`config.mk`:
```
export PLATFORM = ihp-sg13g2
export DESIGN_NAME = rr_reg_arbiter_flat
export DESIGN_NICKNAME = d
export VERILOG_FILES = /design/src/rtl/svlib_arb_pkg.sv /design/src/rtl/rr_reg_arbiter_if.sv /design/src/rtl/dff_async_rst_n_en.sv /design/src/rtl/rr_reg_arbiter.sv /design/src/flat_wrapper.sv
export SDC_FILE = /design/constraint.sdc
export NUM_CORES = 1
export LEC_CHECK = 0
export ABC_CLOCK_PERIOD_IN_PS = 1400
export BUFFER_PORTS_ARGS = -buffer_cell sg13g2_buf_2
export CAP_MARGIN = 15
export CORE_UTILIZATION = 25
export DETAILED_ROUTE_END_ITERATION = 12
export PLACE_DENSITY_LB_ADDON = 0.3
export SLEW_MARGIN = 20
export SYNTH_ARGS = -nofsm -noshare
export SYNTH_HDL_FRONTEND = slang
export SYNTH_SLANG_ARGS = --single-unit
```
`constraint.sdc`:
```
create_clock -name clk -period 1.4 [get_ports clk]
set_input_delay 0.21 -clock clk [delete_from_list [all_inputs] [get_ports clk]]
set_output_delay 0.21 -clock clk [all_outputs]
set_load 0.01 [all_outputs]
```
`src/rtl/svlib_arb_pkg.sv`:
```
// Shared types and the round-robin pick function for the registered arbiter.
package svlib_arb_pkg;

  localparam int MAX_REQ = 16;

  typedef enum logic {
    IDLE = 1'b0,
    HOLD = 1'b1
  } state_t;

  // One-hot of the first requester found scanning ptr, ptr+1, ..., wrapping at n.
  function automatic logic [MAX_REQ-1:0] rr_pick(
    input logic [MAX_REQ-1:0] req,
    input logic [3:0]         ptr,
    input int                 n
  );
    logic [MAX_REQ-1:0] onehot;
    logic               found;
    int                 idx;
    onehot = '0;
    found  = 1'b0;
    for (int k = 0; k < MAX_REQ; k++) begin
      idx = int'(ptr) + k;
      if (idx >= n) idx = idx - n;
      if ((k < n) && !found && req[idx[3:0]]) begin
        onehot[idx[3:0]] = 1'b1;
        found            = 1'b1;
      end
    end
    return onehot;
  endfunction

endpackage

```
`src/rtl/rr_reg_arbiter_if.sv`:
```
// Requester-side and consumer-side signals of the registered round-robin arbiter.
interface rr_reg_arbiter_if #(
  parameter int WIDTH = 8,
  parameter int N_REQ = 4
);
  localparam int SRC_W = (N_REQ > 1) ? $clog2(N_REQ) : 1;

  logic [N_REQ-1:0] req;
  logic [WIDTH-1:0] req_data [N_REQ];
  logic [N_REQ-1:0] gnt;
  logic             out_valid;
  logic             out_ready;
  logic [WIDTH-1:0] out_data;
  logic [SRC_W-1:0] out_src;

  modport slave (
    input  req, req_data, out_ready,
    output gnt, out_valid, out_data, out_src
  );

  modport master (
    output req, req_data, out_ready,
    input  gnt, out_valid, out_data, out_src
  );
endinterface

```
`src/rtl/dff_async_rst_n_en.sv`:
```
// Enabled register with asynchronous active-low clear.
module dff_async_rst_n_en #(
  parameter int W = 1
) (
  input  logic         clk,
  input  logic         rst_n,
  input  logic         en,
  input  logic [W-1:0] d,
  output logic [W-1:0] q
);

  always_ff @(posedge clk or negedge rst_n) begin
    if (!rst_n)  q <= '0;
    else if (en) q <= d;
  end

endmodule

```
`src/rtl/rr_reg_arbiter.sv`:
```
// Round-robin arbiter feeding a single shared output register (IDLE = empty, HOLD = full).
module rr_reg_arbiter
  import svlib_arb_pkg::*;
#(
  parameter int WIDTH = 8,
  parameter int N_REQ = 4
) (
  input  logic              clk,
  input  logic              async_rst_n,
  rr_reg_arbiter_if.slave   bus,
  output state_t            state_dbg
);

  localparam int SRC_W = (N_REQ > 1) ? $clog2(N_REQ) : 1;

  // Handshakes: requester i transfers on an edge with req[i] & gnt[i]; the consumer
  // takes out_data on an edge with out_valid & out_ready. A grant is offered only when
  // the register is empty or is being emptied on the same edge.
  state_t             state, state_nxt;
  logic [SRC_W-1:0]   ptr, ptr_nxt, win_idx;
  logic [MAX_REQ-1:0] req_ext;
  logic [3:0]         ptr_ext;
  logic [N_REQ-1:0]   gnt;
  logic               grant_en, xfer, consume;
  logic [WIDTH-1:0]   win_data;
  logic [WIDTH+SRC_W-1:0] held;

  always_comb begin
    req_ext              = '0;
    req_ext[N_REQ-1:0]   = bus.req;
    ptr_ext              = '0;
    ptr_ext[SRC_W-1:0]   = ptr;
    grant_en = async_rst_n && ((state == IDLE) || bus.out_ready);
    gnt      = grant_en ? N_REQ'(rr_pick(req_ext, ptr_ext, N_REQ)) : '0;
    xfer     = |gnt;
    consume  = (state == HOLD) && bus.out_ready;
  end

  always_comb begin
    win_idx = '0;
    for (int i = 0; i < N_REQ; i++) begin
      if (gnt[i]) win_idx = SRC_W'(i);
    end
    win_data = bus.req_data[win_idx];
  end

  always_comb begin
    ptr_nxt = ptr;
    if (xfer) ptr_nxt = (win_idx == SRC_W'(N_REQ - 1)) ? '0 : win_idx + 1'b1;
  end

  always_comb begin
    state_nxt = state;
    case (state)
      IDLE:    if (xfer) state_nxt = HOLD;
      HOLD:    if (consume && !xfer) state_nxt = IDLE;
      default: state_nxt = IDLE;
    endcase
  end

  always_ff @(posedge clk or negedge async_rst_n) begin
    if (!async_rst_n) begin
      state <= IDLE;
      ptr   <= '0;
    end else begin
      state <= state_nxt;
      ptr   <= ptr_nxt;
    end
  end

  dff_async_rst_n_en #(.W(WIDTH + SRC_W)) u_store (
    .clk   (clk),
    .rst_n (async_rst_n),
    .en    (xfer),
    .d     ({win_data, win_idx}),
    .q     (held)
  );

  assign bus.gnt       = gnt;
  assign bus.out_valid = (state == HOLD);
  assign bus.out_data  = held[WIDTH+SRC_W-1:SRC_W];
  assign bus.out_src   = held[SRC_W-1:0];
  assign state_dbg     = state;

endmodule

```
`src/flat_wrapper.sv`:
```
// flat-port wrapper written by rule: the top's interface ports become plain ports
module rr_reg_arbiter_flat import svlib_arb_pkg::*;
#(
  parameter int WIDTH = 8,
  parameter int N_REQ = 4
)
  (clk, async_rst_n, state_dbg, bus_req, bus_req_data, bus_out_ready, bus_gnt, bus_out_valid, bus_out_data, bus_out_src);
  rr_reg_arbiter_if #(.WIDTH(WIDTH), .N_REQ(N_REQ)) bus_i ();
  input  logic clk;
  input  logic async_rst_n;
  output state_t state_dbg;
  input wire logic [$bits(bus_i.req)-1:0] bus_req;
  input wire logic [$bits(bus_i.req_data)-1:0] bus_req_data;
  input wire logic [$bits(bus_i.out_ready)-1:0] bus_out_ready;
  output wire logic [$bits(bus_i.gnt)-1:0] bus_gnt;
  output wire logic [$bits(bus_i.out_valid)-1:0] bus_out_valid;
  output wire logic [$bits(bus_i.out_data)-1:0] bus_out_data;
  output wire logic [$bits(bus_i.out_src)-1:0] bus_out_src;
  assign bus_i.req = bus_req;
  assign bus_i.req_data = {>>{bus_req_data}};
  assign bus_i.out_ready = bus_out_ready;
  assign bus_gnt = bus_i.gnt;
  assign bus_out_valid = bus_i.out_valid;
  assign bus_out_data = bus_i.out_data;
  assign bus_out_src = bus_i.out_src;
  rr_reg_arbiter #(.WIDTH(WIDTH), .N_REQ(N_REQ)) u_core (.clk(clk), .async_rst_n(async_rst_n), .bus(bus_i), .state_dbg(state_dbg));
endmodule
```
`ihp-sg13g2_excerpts/config.mk`:
```
# Excerpt of ihp-sg13g2/config.mk
# A value set with ?= is a default, which the design's own settings replace.
export DONT_USE_CELLS += \
sg13g2_lgcp_1 \
sg13g2_sighold \
sg13g2_slgcp_1 \
sg13g2_dfrbp_2
export IO_PLACER_V ?= Metal2
export IO_PLACER_H ?= Metal3
export MIN_ROUTING_LAYER    ?= Metal2
export MAX_ROUTING_LAYER    ?= Metal5
```
`ihp-sg13g2_excerpts/tech.lef`:
```
# Excerpt of ihp-sg13g2/lef/sg13g2_tech.lef
LAYER Metal1
  TYPE ROUTING ;
  DIRECTION HORIZONTAL ;
  PITCH 0.42 ;
  WIDTH 0.16 ;
END Metal1
LAYER Metal2
  TYPE ROUTING ;
  DIRECTION VERTICAL ;
  PITCH 0.48 ;
  WIDTH 0.20 ;
END Metal2
LAYER Metal3
  TYPE ROUTING ;
  DIRECTION HORIZONTAL ;
  PITCH 0.42 ;
  WIDTH 0.20 ;
END Metal3
LAYER Metal4
  TYPE ROUTING ;
  DIRECTION VERTICAL ;
  PITCH 0.48 ;
  WIDTH 0.20 ;
END Metal4
LAYER Metal5
  TYPE ROUTING ;
  DIRECTION HORIZONTAL ;
  PITCH 0.42 ;
  WIDTH 0.20 ;
END Metal5
# Excerpt of ihp-sg13g2/lef/sg13g2_stdcell.lef
SITE CoreSite
  CLASS CORE ;
  SIZE 0.48 BY 3.78 ;
END CoreSite
```
`ihp-sg13g2_excerpts/setRC.tcl`:
```
# Excerpt of ihp-sg13g2/setRC.tcl
# kohm/um and pF/um, for estimates until the routed wires are extracted.
set_layer_rc -layer Metal2 -resistance 2.53519E-03 -capacitance 1.69121E-04
set_layer_rc -layer Metal3 -resistance 1.54329E-03 -capacitance 1.82832E-04
set_layer_rc -layer Metal4 -resistance 6.31424E-04 -capacitance 1.66454E-04
set_layer_rc -layer Metal5 -resistance 6.84051E-04 -capacitance 8.57431E-05
set_wire_rc -signal -resistance 2.07259E-03 -capacitance 1.73072E-04
set_wire_rc -clock -resistance 2.48603E-03 -capacitance 1.44812E-04
```
`ihp-sg13g2_excerpts/cells.lib`:
```
/* Excerpt of the cell library that the flow read, with its values unchanged. It holds, for a
   selection of cell families, the type with the most total area after synthesis of run 1. Some
   cells of the worst setup path after layout of run 1 are included. Some of that path's arcs have
   their delay table, with only the index points near the path's slews and loads. Further tables are
   examples, with their first few index points only. Everything else is left out. */
/* ihp-sg13g2/lib/sg13g2_stdcell_typ_1p20V_25C.lib */
library (sg13g2_stdcell_typ_1p20V_25C) {
  delay_model : table_lookup;
  capacitive_load_unit (1,pf);
  leakage_power_unit : "1pW";
  time_unit : "1ns";
  voltage_unit : "1V";
  nom_temperature : 25;
  nom_voltage : 1.2;
  operating_conditions (sg13g2_stdcell_typ_1p20V_25C) {
    process : 1;
    temperature : 25;
    voltage : 1.2;
  }
  power_lut_template (POWER_7x7ds1) {
    variable_1 : input_transition_time;
    variable_2 : total_output_net_capacitance;
  }
  lu_table_template (TIMING_DELAY_7x7ds1) {
    variable_1 : input_net_transition;
    variable_2 : total_output_net_capacitance;
  }
  power_lut_template (passive_POWER_7x1ds1) {
    variable_1 : input_transition_time;
  }
  cell (sg13g2_a21o_1) {
    area : 12.7008;
    cell_leakage_power : 158.296;
    pin (X) {
      direction : "output";
      function : "((A1*A2)+B1)";
      internal_power () {
        related_pin : "B1";
        rise_power (POWER_7x7ds1) {
          index_1 ("0.0186, 0.0966, 0.174");
          index_2 ("0.001, 0.0234");
          values ( \
            "0.0061412, 0.0065501", \
            "0.00579136, 0.00613839", \
            "0.00579832, 0.00602943" \
          );
        }
      }
    }
    pin (A1) {
      direction : "input";
      capacitance : 0.00271758;
    }
    pin (A2) {
      direction : "input";
      capacitance : 0.00280734;
    }
    pin (B1) {
      direction : "input";
      capacitance : 0.00263163;
    }
  }
  cell (sg13g2_buf_1) {
    area : 7.2576;
    pin (X) {
      direction : "output";
      function : "A";
      timing () {
        related_pin : "A";
        timing_sense : positive_unate;
        timing_type : combinational;
        cell_rise (TIMING_DELAY_7x7ds1) {
          index_1 ("0.0966, 0.174");
          index_2 ("0.001, 0.0234, 0.039");
          values ( \
            "0.0829743, 0.149228, 0.192875", \
            "0.103788, 0.170779, 0.214343" \
          );
        }
      }
    }
    pin (A) {
      direction : "input";
      capacitance : 0.00226339;
    }
  }
  cell (sg13g2_buf_8) {
    area : 23.5872;
    cell_leakage_power : 692.69;
    pin (X) {
      direction : "output";
      function : "A";
    }
    pin (A) {
      direction : "input";
      capacitance : 0.00856578;
    }
  }
  cell (sg13g2_dfrbpq_1) {
    area : 48.9888;
    cell_leakage_power : 510.516;
    pin (Q) {
      direction : "output";
      function : "IQ";
      timing () {
        related_pin : "CLK";
        timing_sense : non_unate;
        timing_type : rising_edge;
        cell_rise (TIMING_DELAY_7x7ds1) {
          index_1 ("0.0186, 0.0966");
          index_2 ("0.039, 0.0648");
          values ( \
            "0.264872, 0.336742", \
            "0.303134, 0.374646" \
          );
        }
      }
    }
    pin (CLK) {
      direction : "input";
      capacitance : 0.00276968;
      internal_power () {
        rise_power (passive_POWER_7x1ds1) {
          index_1 ("0.0186, 0.0966, 0.174");
          values ( \
            "0.0110468, 0.0106605, 0.0106869" \
          );
        }
      }
    }
    pin (D) {
      direction : "input";
      capacitance : 0.00141962;
    }
    pin (RESET_B) {
      direction : "input";
      capacitance : 0.00508666;
    }
    ff (IQ,IQN) {
      clear : "RESET_B'";
      clocked_on : "CLK";
      next_state : "D";
    }
  }
  cell (sg13g2_nand2_1) {
    area : 7.2576;
    cell_leakage_power : 81.2456;
    pin (Y) {
      direction : "output";
      function : "!(A*B)";
    }
    pin (A) {
      direction : "input";
      capacitance : 0.00288593;
    }
    pin (B) {
      direction : "input";
      capacitance : 0.00297812;
    }
  }
  cell (sg13g2_nand3_1) {
    area : 9.072;
    pin (Y) {
      direction : "output";
      function : "!(A*B*C)";
      timing () {
        related_pin : "C";
        timing_sense : negative_unate;
        timing_type : combinational;
        cell_fall (TIMING_DELAY_7x7ds1) {
          index_1 ("0.0966, 0.174");
          index_2 ("0.001, 0.0234, 0.039");
          values ( \
            "0.0828929, 0.223763, 0.317191", \
            "0.099889, 0.250183, 0.344842" \
          );
        }
      }
    }
    pin (A) {
      direction : "input";
      capacitance : 0.00287977;
    }
    pin (B) {
      direction : "input";
      capacitance : 0.00300949;
    }
    pin (C) {
      direction : "input";
      capacitance : 0.00297917;
    }
  }
  cell (sg13g2_nor2_1) {
    area : 7.2576;
    pin (Y) {
      direction : "output";
      function : "!(A+B)";
      timing () {
        related_pin : "B";
        timing_sense : negative_unate;
        timing_type : combinational;
        cell_rise (TIMING_DELAY_7x7ds1) {
          index_1 ("0.0186, 0.0966, 0.174");
          index_2 ("0.001, 0.0234, 0.039");
          values ( \
            "0.0354437, 0.167884, 0.257977", \
            "0.0583183, 0.203188, 0.293381", \
            "0.0706742, 0.236449, 0.327929" \
          );
        }
      }
    }
    pin (A) {
      direction : "input";
      capacitance : 0.00304068;
    }
    pin (B) {
      direction : "input";
      capacitance : 0.00291906;
    }
  }
  cell (sg13g2_o21ai_1) {
    area : 9.072;
    cell_leakage_power : 126.64;
    pin (Y) {
      direction : "output";
      function : "!((A1+A2)*B1)";
      timing () {
        related_pin : "A2";
        timing_sense : negative_unate;
        timing_type : combinational;
        cell_rise (TIMING_DELAY_7x7ds1) {
          index_1 ("0.0186, 0.0966");
          index_2 ("0.001, 0.0234, 0.039");
          values ( \
            "0.0584838, 0.216364, 0.323736", \
            "0.0878974, 0.251992, 0.359716" \
          );
        }
      }
    }
    pin (A1) {
      direction : "input";
      capacitance : 0.00337155;
    }
    pin (A2) {
      direction : "input";
      capacitance : 0.0033406;
    }
    pin (B1) {
      direction : "input";
      capacitance : 0.00320963;
    }
  }
}
```
# Use of the excerpt's cells after synthesis of run 1
# synth_cell_usage
cell,count,area_um2
dfrbpq_1,13,636.9
a21o_1,13,165.1
o21ai_1,17,154.2
buf_8,4,94.3
nand2_1,13,94.3
nand3_1,10,90.7
buf_1,6,43.5
nor2_1,4,29.0
types not in the excerpt (13),57,538.6
total,137,1846.8

# Cell delays on the worst setup path of the routed design of run 1
# With extracted wires. A load is pins plus wire; the timer also models wire resistance, so a delay can differ from the table's value at that load.
# layout_launch
path_type,register -> output
launch_clock_arrival_ns,0.1754
# layout_arcs
cell,pins,edge_in_out,wire_delay_in_ns,in_slew_ns,fanout,load_cap_pF,cell_delay_ns
dfrbpq_1,CLK -> Q,rise -> rise,0.0000,0.0475,8,0.0392,0.2791
buf_1,A -> X,rise -> rise,0.0010,0.1640,2,0.0114,0.1320
nor2b_2,A -> Y,rise -> fall,0.0001,0.0580,1,0.0037,0.0338
o21ai_1,A2 -> Y,fall -> rise,0.0000,0.0244,2,0.0079,0.1094
nand3_1,C -> Y,rise -> fall,0.0001,0.1118,3,0.0141,0.1697
nor2_1,B -> Y,fall -> rise,0.0002,0.1418,1,0.0031,0.0803
buf_2,A -> X,rise -> rise,0.0000,0.0656,1,0.0135,0.0978
# layout_capture
t_arrival_ns,1.0791
required_ns,1.1900
slack_ns,0.1109

==> impl_metrics.csv, run 1 <==
group,metric,value,unit
timing,fmax,776,MHz
timing,finalMaxSlewViolations,0,
timing,slew_headroom,0.908,
floorplan,dieHeight,121,um
floorplan,pin_count,55,
timing,grt_setup_unrepaired,"no",
setup_path,crit_type,"flop to output pin",
cts,cts_tree,"done",
cts,htreeDepth,1,
placement,gp_congestion,0.543,
floorplan,tap_cells,0,
cts,ctsHoldBuffers,0,
pwr,power_frac_comb,0.375,
global_routing,grt_max_degree,9,
global_routing,grt_pass1_wl,7.63,mm
floorplan,rows,22,
synthesis,ys_seq_elements,13,
pwr,leakagePower,305,nW
final_layout,final_common_cell,"buf_2",
timing,post-route-min-period,1.29,ns
final_layout,stdcell_area,0.00234,mm^2
pwr,power,1.41,mW
synthesis,synth_area,0.00185,mm^2
pwr,irDropWorstVdd,2.76,mV
final_layout,fillCellCount,500,
floorplan,chipWidth,121,um
timing,tightest_slew,0.230,ns
placement,hpwl,4.13,mm
final_layout,postLayoutCoreUtil,0.329,
setup_path,arrival,1.08,ns
synthesis,synthXorXnorAreaFrac,0.00786,
setup_path,setup.worst_path.end_class,"output pin",
global_routing,grt_overflow,0,
final_layout,drive_gt1_frac,0.312,
synthesis,avgSynthCellArea,13.5,um^2
cts,clock_sinks,13,
final_layout,final_cell_mix,"57 x buf_2, 17 x o21ai_1",
pwr,seqPwrFrac,0.510,
worst_hold_path,min_path_type,"primary input to flop",
detailed_routing,wire_per_inst,24.6,um
detailed_routing,drt_first_iter_violations,76,
global_routing,grt_antenna_before_repair,0,
detailed_routing,via_count,1130,
cts,clk_pin_slew_worst_paths,0.05,ns
setup_path,startpoint_type,"flop",
timing,setup_viol,0,
floorplan,initial_utilization,0.260,
cts,clock_path_buffers,2,
timing,fin_tns_setup,0,ns
placement,port_buffers,54,
global_routing,track_usage,0.0471,
final_layout,nNetsFinal,239,
setup_path,path_max_fanout,8,
pwr,power_density,602,mW/mm^2
detailed_routing,ant_nets,0,
timing,fanout_violations,0,
outcome,status,"complete, no violations",
synthesis,ys_types,21,
synthesis,synth_compound_area_frac,0.255,
final_layout,diodes,0,
pwr,p_sw,0.426,mW
floorplan,die_area,0.0146,mm^2
cts,cts-buffers-inserted,3,
synthesis,seq_area_frac_synth,0.345,
cts,cts-root-buf,"buf_4",
pwr,clkPwrFrac,0.115,
synthesis,synthMuxAreaShare,0,
timing,period_share,0.921,
synthesis,synth-main-ff-cell,"dfrbpq_1",
timing,finClkSkew,0.000155,ns
synthesis,yosys.area_share.simple,0.266,
detailed_routing,drc_errors,0,
floorplan,core_area,0.00711,mm^2
final_layout,area.growth.synth_to_final,26.7,%
run,maxCapViolCount,0,
setup_path,critical_path_required,1.19,ns
synthesis,yosys_warnings,1,
detailed_routing,vias_per_cell,5.68,
global_routing,grt_pass1_vias,1276,
detailed_routing,drt-pass1-iter-count,4,
synthesis,synth_comb_area_leader,"simple AND/OR/NAND/NOR gates",
placement,placed_area,0.00228,mm^2
cts,clk_latency,0.18,ns
synthesis,synthCells,137,
synthesis,synth_nets,176,
pwr,internal_power,0.984,mW
pwr,p_sw_frac,0.302,
detailed_routing,wl,4.90,mm
timing,hold_viol,0,
worst max-delay path: stages, from the launching register on:
cell      delay (ns)
dfrbpq_1        0.28
buf_1           0.13
nor2b_2         0.03
o21ai_1         0.11
nand3_1         0.17
nor2_1          0.08
buf_2           0.10
timing repair:
| action | 4_1_cts | 5_1_grt |
|---|---|---|
| setup buffers | 0 | 1 |
| resized for setup | 0 | 2 |
| hold endpoints to repair | 0 | 0 |
| endpoints found under the setup margin | 0 | 8 |
through the flow:
stage	hold WS, ns	setup slack [ns]	std cells
floorplan	0.291	0.346	137
global placement	0.279	0.167	194
detailed placement	0.284	0.167	194
CTS	0.262	0.102	198
global route	0.274	0.00282	199
finish	0.266	0.111	199
sequential cells by signal, indices dropped and copies added, names as in the netlist:
signal,flops
u_core.u_store.q,10
u_core.ptr,2
u_core.bus.out_valid,1
final timing paths:
check | start | endpoint | slack, ns | depth (start not counted)
max | u_core.ptr[1] | bus_gnt[3] | 0.11 | 6
min | bus_out_ready | u_core.bus.out_valid | 0.27 | 3
max reg2reg | u_core.ptr[0] | u_core.u_store.q[8] | 0.19 | 8
min reg2reg | u_core.u_store.q[4] | u_core.u_store.q[4] | 0.29 | 2
max in group asynchronous | async_rst_n | u_core.u_store.q[6] | 0.82 | 2
min in group asynchronous | async_rst_n | u_core.u_store.q[1] | 0.28 | 1
cell type report:
cell class,count,area (um^2),share of cell area
Multi-Input combinational cell,100,978,0.418
Inverter,12,65.3,0.0279
Clock inverter,1,5.44,0.00233
Sequential cell,13,637,0.272
Timing Repair Buffer,70,611,0.261
Clock buffer,3,43.5,0.0186
routing by layer:
| layer | wire [um] | up-vias | global-route usage |
|---|---|---|---|
| Metal4 | 43 | 0 | 0.000327 |
| Metal2 | 2220 | 505 | 0.104 |
| Metal5 | 0 | - | 0 |
| Metal1 | - | 611 | - |
| Metal3 | 2640 | 14 | 0.0857 |
cells by family (layout without fill, tap and decap cells):
family,count (synthesis),in the layout
and+or+nand+nor,55,55
AOI/OAI and AO/OA,44,44
buffers and inverters,24,86
DFF,13,13
xor gates and xnor gates,1,1
power by group through the flow:
stage                     registers (mW)  logic (mW)  clock network [mW]
after global routing               0.731       0.597               0.179
final                              0.719       0.528               0.163
after floorplan                    0.719       0.387                   0
after CTS                          0.719       0.530               0.165
after global placement             0.726       0.524                   0
after detailed placement           0.723       0.530                   0
Yosys cell counts, types with 2 or more instances:
library cell / count / area, um^2
a21oi_1: 4 / 36.3
buf_1: 6 / 43.5
a21o_1: 13 / 165
nor2_1: 4 / 29.0
nand3_1: 10 / 90.7
a22oi_1: 8 / 86.8
nor2b_1: 3 / 27.2
dfrbpq_1: 13 / 637
buf_4: 2 / 29.0
and2_1: 4 / 36.3
o21ai_1: 17 / 154
inv_1: 12 / 65.3
nand4_1: 8 / 87.1
nand2_1: 13 / 94.3
nand2b_1: 10 / 90.7
buf_8: 4 / 94.3
a221oi_1: 2 / 29.0
(Power assumes the default switching activity.)
==> run 2, diff against run 1 <==
Settings changed: RECOVER_POWER from default to 25.
==> run 2 against run 1 <==
  * Sequential power about the same
  * First-iteration DRC count decreased by 7.9%
  * Critical path depth did not move
  * Clock power barely moved
  * Register-to-register slack about the same
  * Flip-flop and latch count unchanged
  * Maximum frequency about the same
  * Worst hold slack about the same
  * Critical path type unchanged
==> impl_metrics.csv, run 2 (synthesis gave the netlist of run 1 again) <==
group,metric,value,unit
setup_path,critical_path_required,1.19,ns
detailed_routing,wl,4.90,mm
timing,hold_viol,0,
final_layout,drive_gt1_frac,0.307,
placement,dp.cells,194,
setup_path,reg2reg_slack,0.19,ns
cts,clk_latency,0.18,ns
final_layout,final_cell_mix,"56 x buf_2, 17 x o21ai_1, 14 x buf_1",
timing,fmax,776,MHz
timing,fin_tns_setup,0,ns
cts,cts_tree,"done",
timing,period_share,0.921,
floorplan,die_area,0.0146,mm^2
global_routing,grt_pass1_wl,7.63,mm
setup_path,crit_type,"flop to output pin",
detailed_routing,drt_first_iter_violations,70,
worst_hold_path,min_path_type,"primary input to flop",
setup_path,setup.worst_path.end_class,"output pin",
placement,gp_congestion,0.543,
setup_path,startpoint_type,"flop",
final_layout,largest_reg_flops,10,
cts,clk_pin_slew_worst_paths,0.05,ns
final_layout,nNetsFinal,239,
cts,cts-root-buf,"buf_4",
setup_path,path_max_fanout,8,
timing,fanout_violations,0,
floorplan,chipWidth,121,um
detailed_routing,drt-pass1-iter-count,4,
floorplan,initial_utilization,0.260,
floorplan,rows,22,
timing,finClkSkew,0.000161,ns
global_routing,track_usage,0.0471,
detailed_routing,via_count,1132,
detailed_routing,wire_per_inst,24.6,um
pwr,irDropWorstVdd,2.76,mV
final_layout,fillCellCount,500,
timing,setup_viol,0,
global_routing,grt_max_degree,9,
run,maxCapViolCount,0,
detailed_routing,drc_errors,0,
timing,tightest_slew,0.230,ns
cts,clock_path_buffers,2,
floorplan,pin_count,55,
pwr,leakagePower,305,nW
timing,setup_ws,0.111,ns
floorplan,dieHeight,121,um
detailed_routing,ant_nets,0,
timing,grt_setup_unrepaired,"no",
setup_path,arrival,1.08,ns
timing,post-route-min-period,1.29,ns
floorplan,core_area,0.00711,mm^2
final_layout,diodes,0,
pwr,power_density,603,mW/mm^2
outcome,status,"complete, no violations",
placement,hpwl,4.13,mm
timing,finalMaxSlewViolations,0,
final_layout,final_common_cell,"buf_2",
cts,ctsHoldBuffers,0,
cts,cts-buffers-inserted,3,
placement,port_buffers,54,
floorplan,tap_cells,0,
cts,htreeDepth,1,
detailed_routing,vias_per_cell,5.69,
placement,pre_cts_ws,0.167,ns
timing,slew_headroom,0.908,
timing,hold_slack,0.266,ns
final_layout,regMostFlops,"u_core.u_store.q",
final_layout,area.growth.synth_to_final,26.6,%
cts,clock_sinks,13,
final_layout,fin_cells,199,
global_routing,grt_pass1_vias,1276,
global_routing,grt_antenna_before_repair,0,
global_routing,grt_overflow,0,
==> run 2: cell count changes in the layout (fill, tap and decap cells not counted) <==
cell   previous run  this run
buf_2            57        56
buf_1            13        14
==> run 2: repair_timing <==
| action | CTS | global route |
|---|---|---|
| setup endpoints to repair | 0 | 8 |
| hold endpoints to repair | 0 | 0 |
| resized for setup | 0 | 2 |
| setup buffers | 0 | 1 |
==> run 2: final cells by class <==
| cell class | count | area, um^2 | share of cell area |
|---|---|---|---|
| clock buffers | 3 | 43.5 | 0.0186 |
| clock inverters | 1 | 5.44 | 0.00233 |
| inverters | 12 | 65.3 | 0.0279 |
| multi-input cells | 100 | 978 | 0.418 |
| flip-flops and latches | 13 | 637 | 0.272 |
| repair buffers | 70 | 610 | 0.261 |
==> run 2: per-stage QoR <==
stage / power, mW / utilization / instance area (um^2)
floorplan: 1.11 / - / 1850
global placement: 1.25 / 0.321 / 2280
detailed placement: 1.25 / 0.321 / 2280
CTS: 1.41 / 0.328 / 2330
global route: 1.51 / 0.329 / 2340
finish: 1.41 / 0.329 / 2340
==> run 2: worst paths after layout <==
kind,from,endpoint,cells after the start
setup / recovery,u_core.ptr[1],bus_gnt[3],6
hold reg to reg,u_core.u_store.q[4],u_core.u_store.q[4],2
setup reg to reg,u_core.ptr[0],u_core.u_store.q[8],8
min in group asynchronous,async_rst_n,u_core.u_store.q[1],1
max in group asynchronous,async_rst_n,u_core.u_store.q[6],2
hold / removal,bus_out_ready,u_core.bus.out_valid,3
==> run 2: critical path: stages, from the launching register on <==
cell	delay [ns]
dfrbpq_1	0.28
buf_1	0.13
nor2b_2	0.03
o21ai_1	0.11
nand3_1	0.17
nor2_1	0.08
buf_2	0.10
==> run 2: where the power goes <==
part,switching [mW],internal (mW),total [mW]
combinational,0.284,0.244,0.528
sequential,0.0600,0.658,0.718
clock,0.0812,0.0813,0.163
total,0.425,0.984,1.41
==> run 2: metal layers <==
layer,GRT usage,part of all wire,wire (um)
Metal5,0,0,0
Metal2,0.104,0.45,2220
Metal3,0.0857,0.54,2640
Metal4,0.000327,0.0088,43
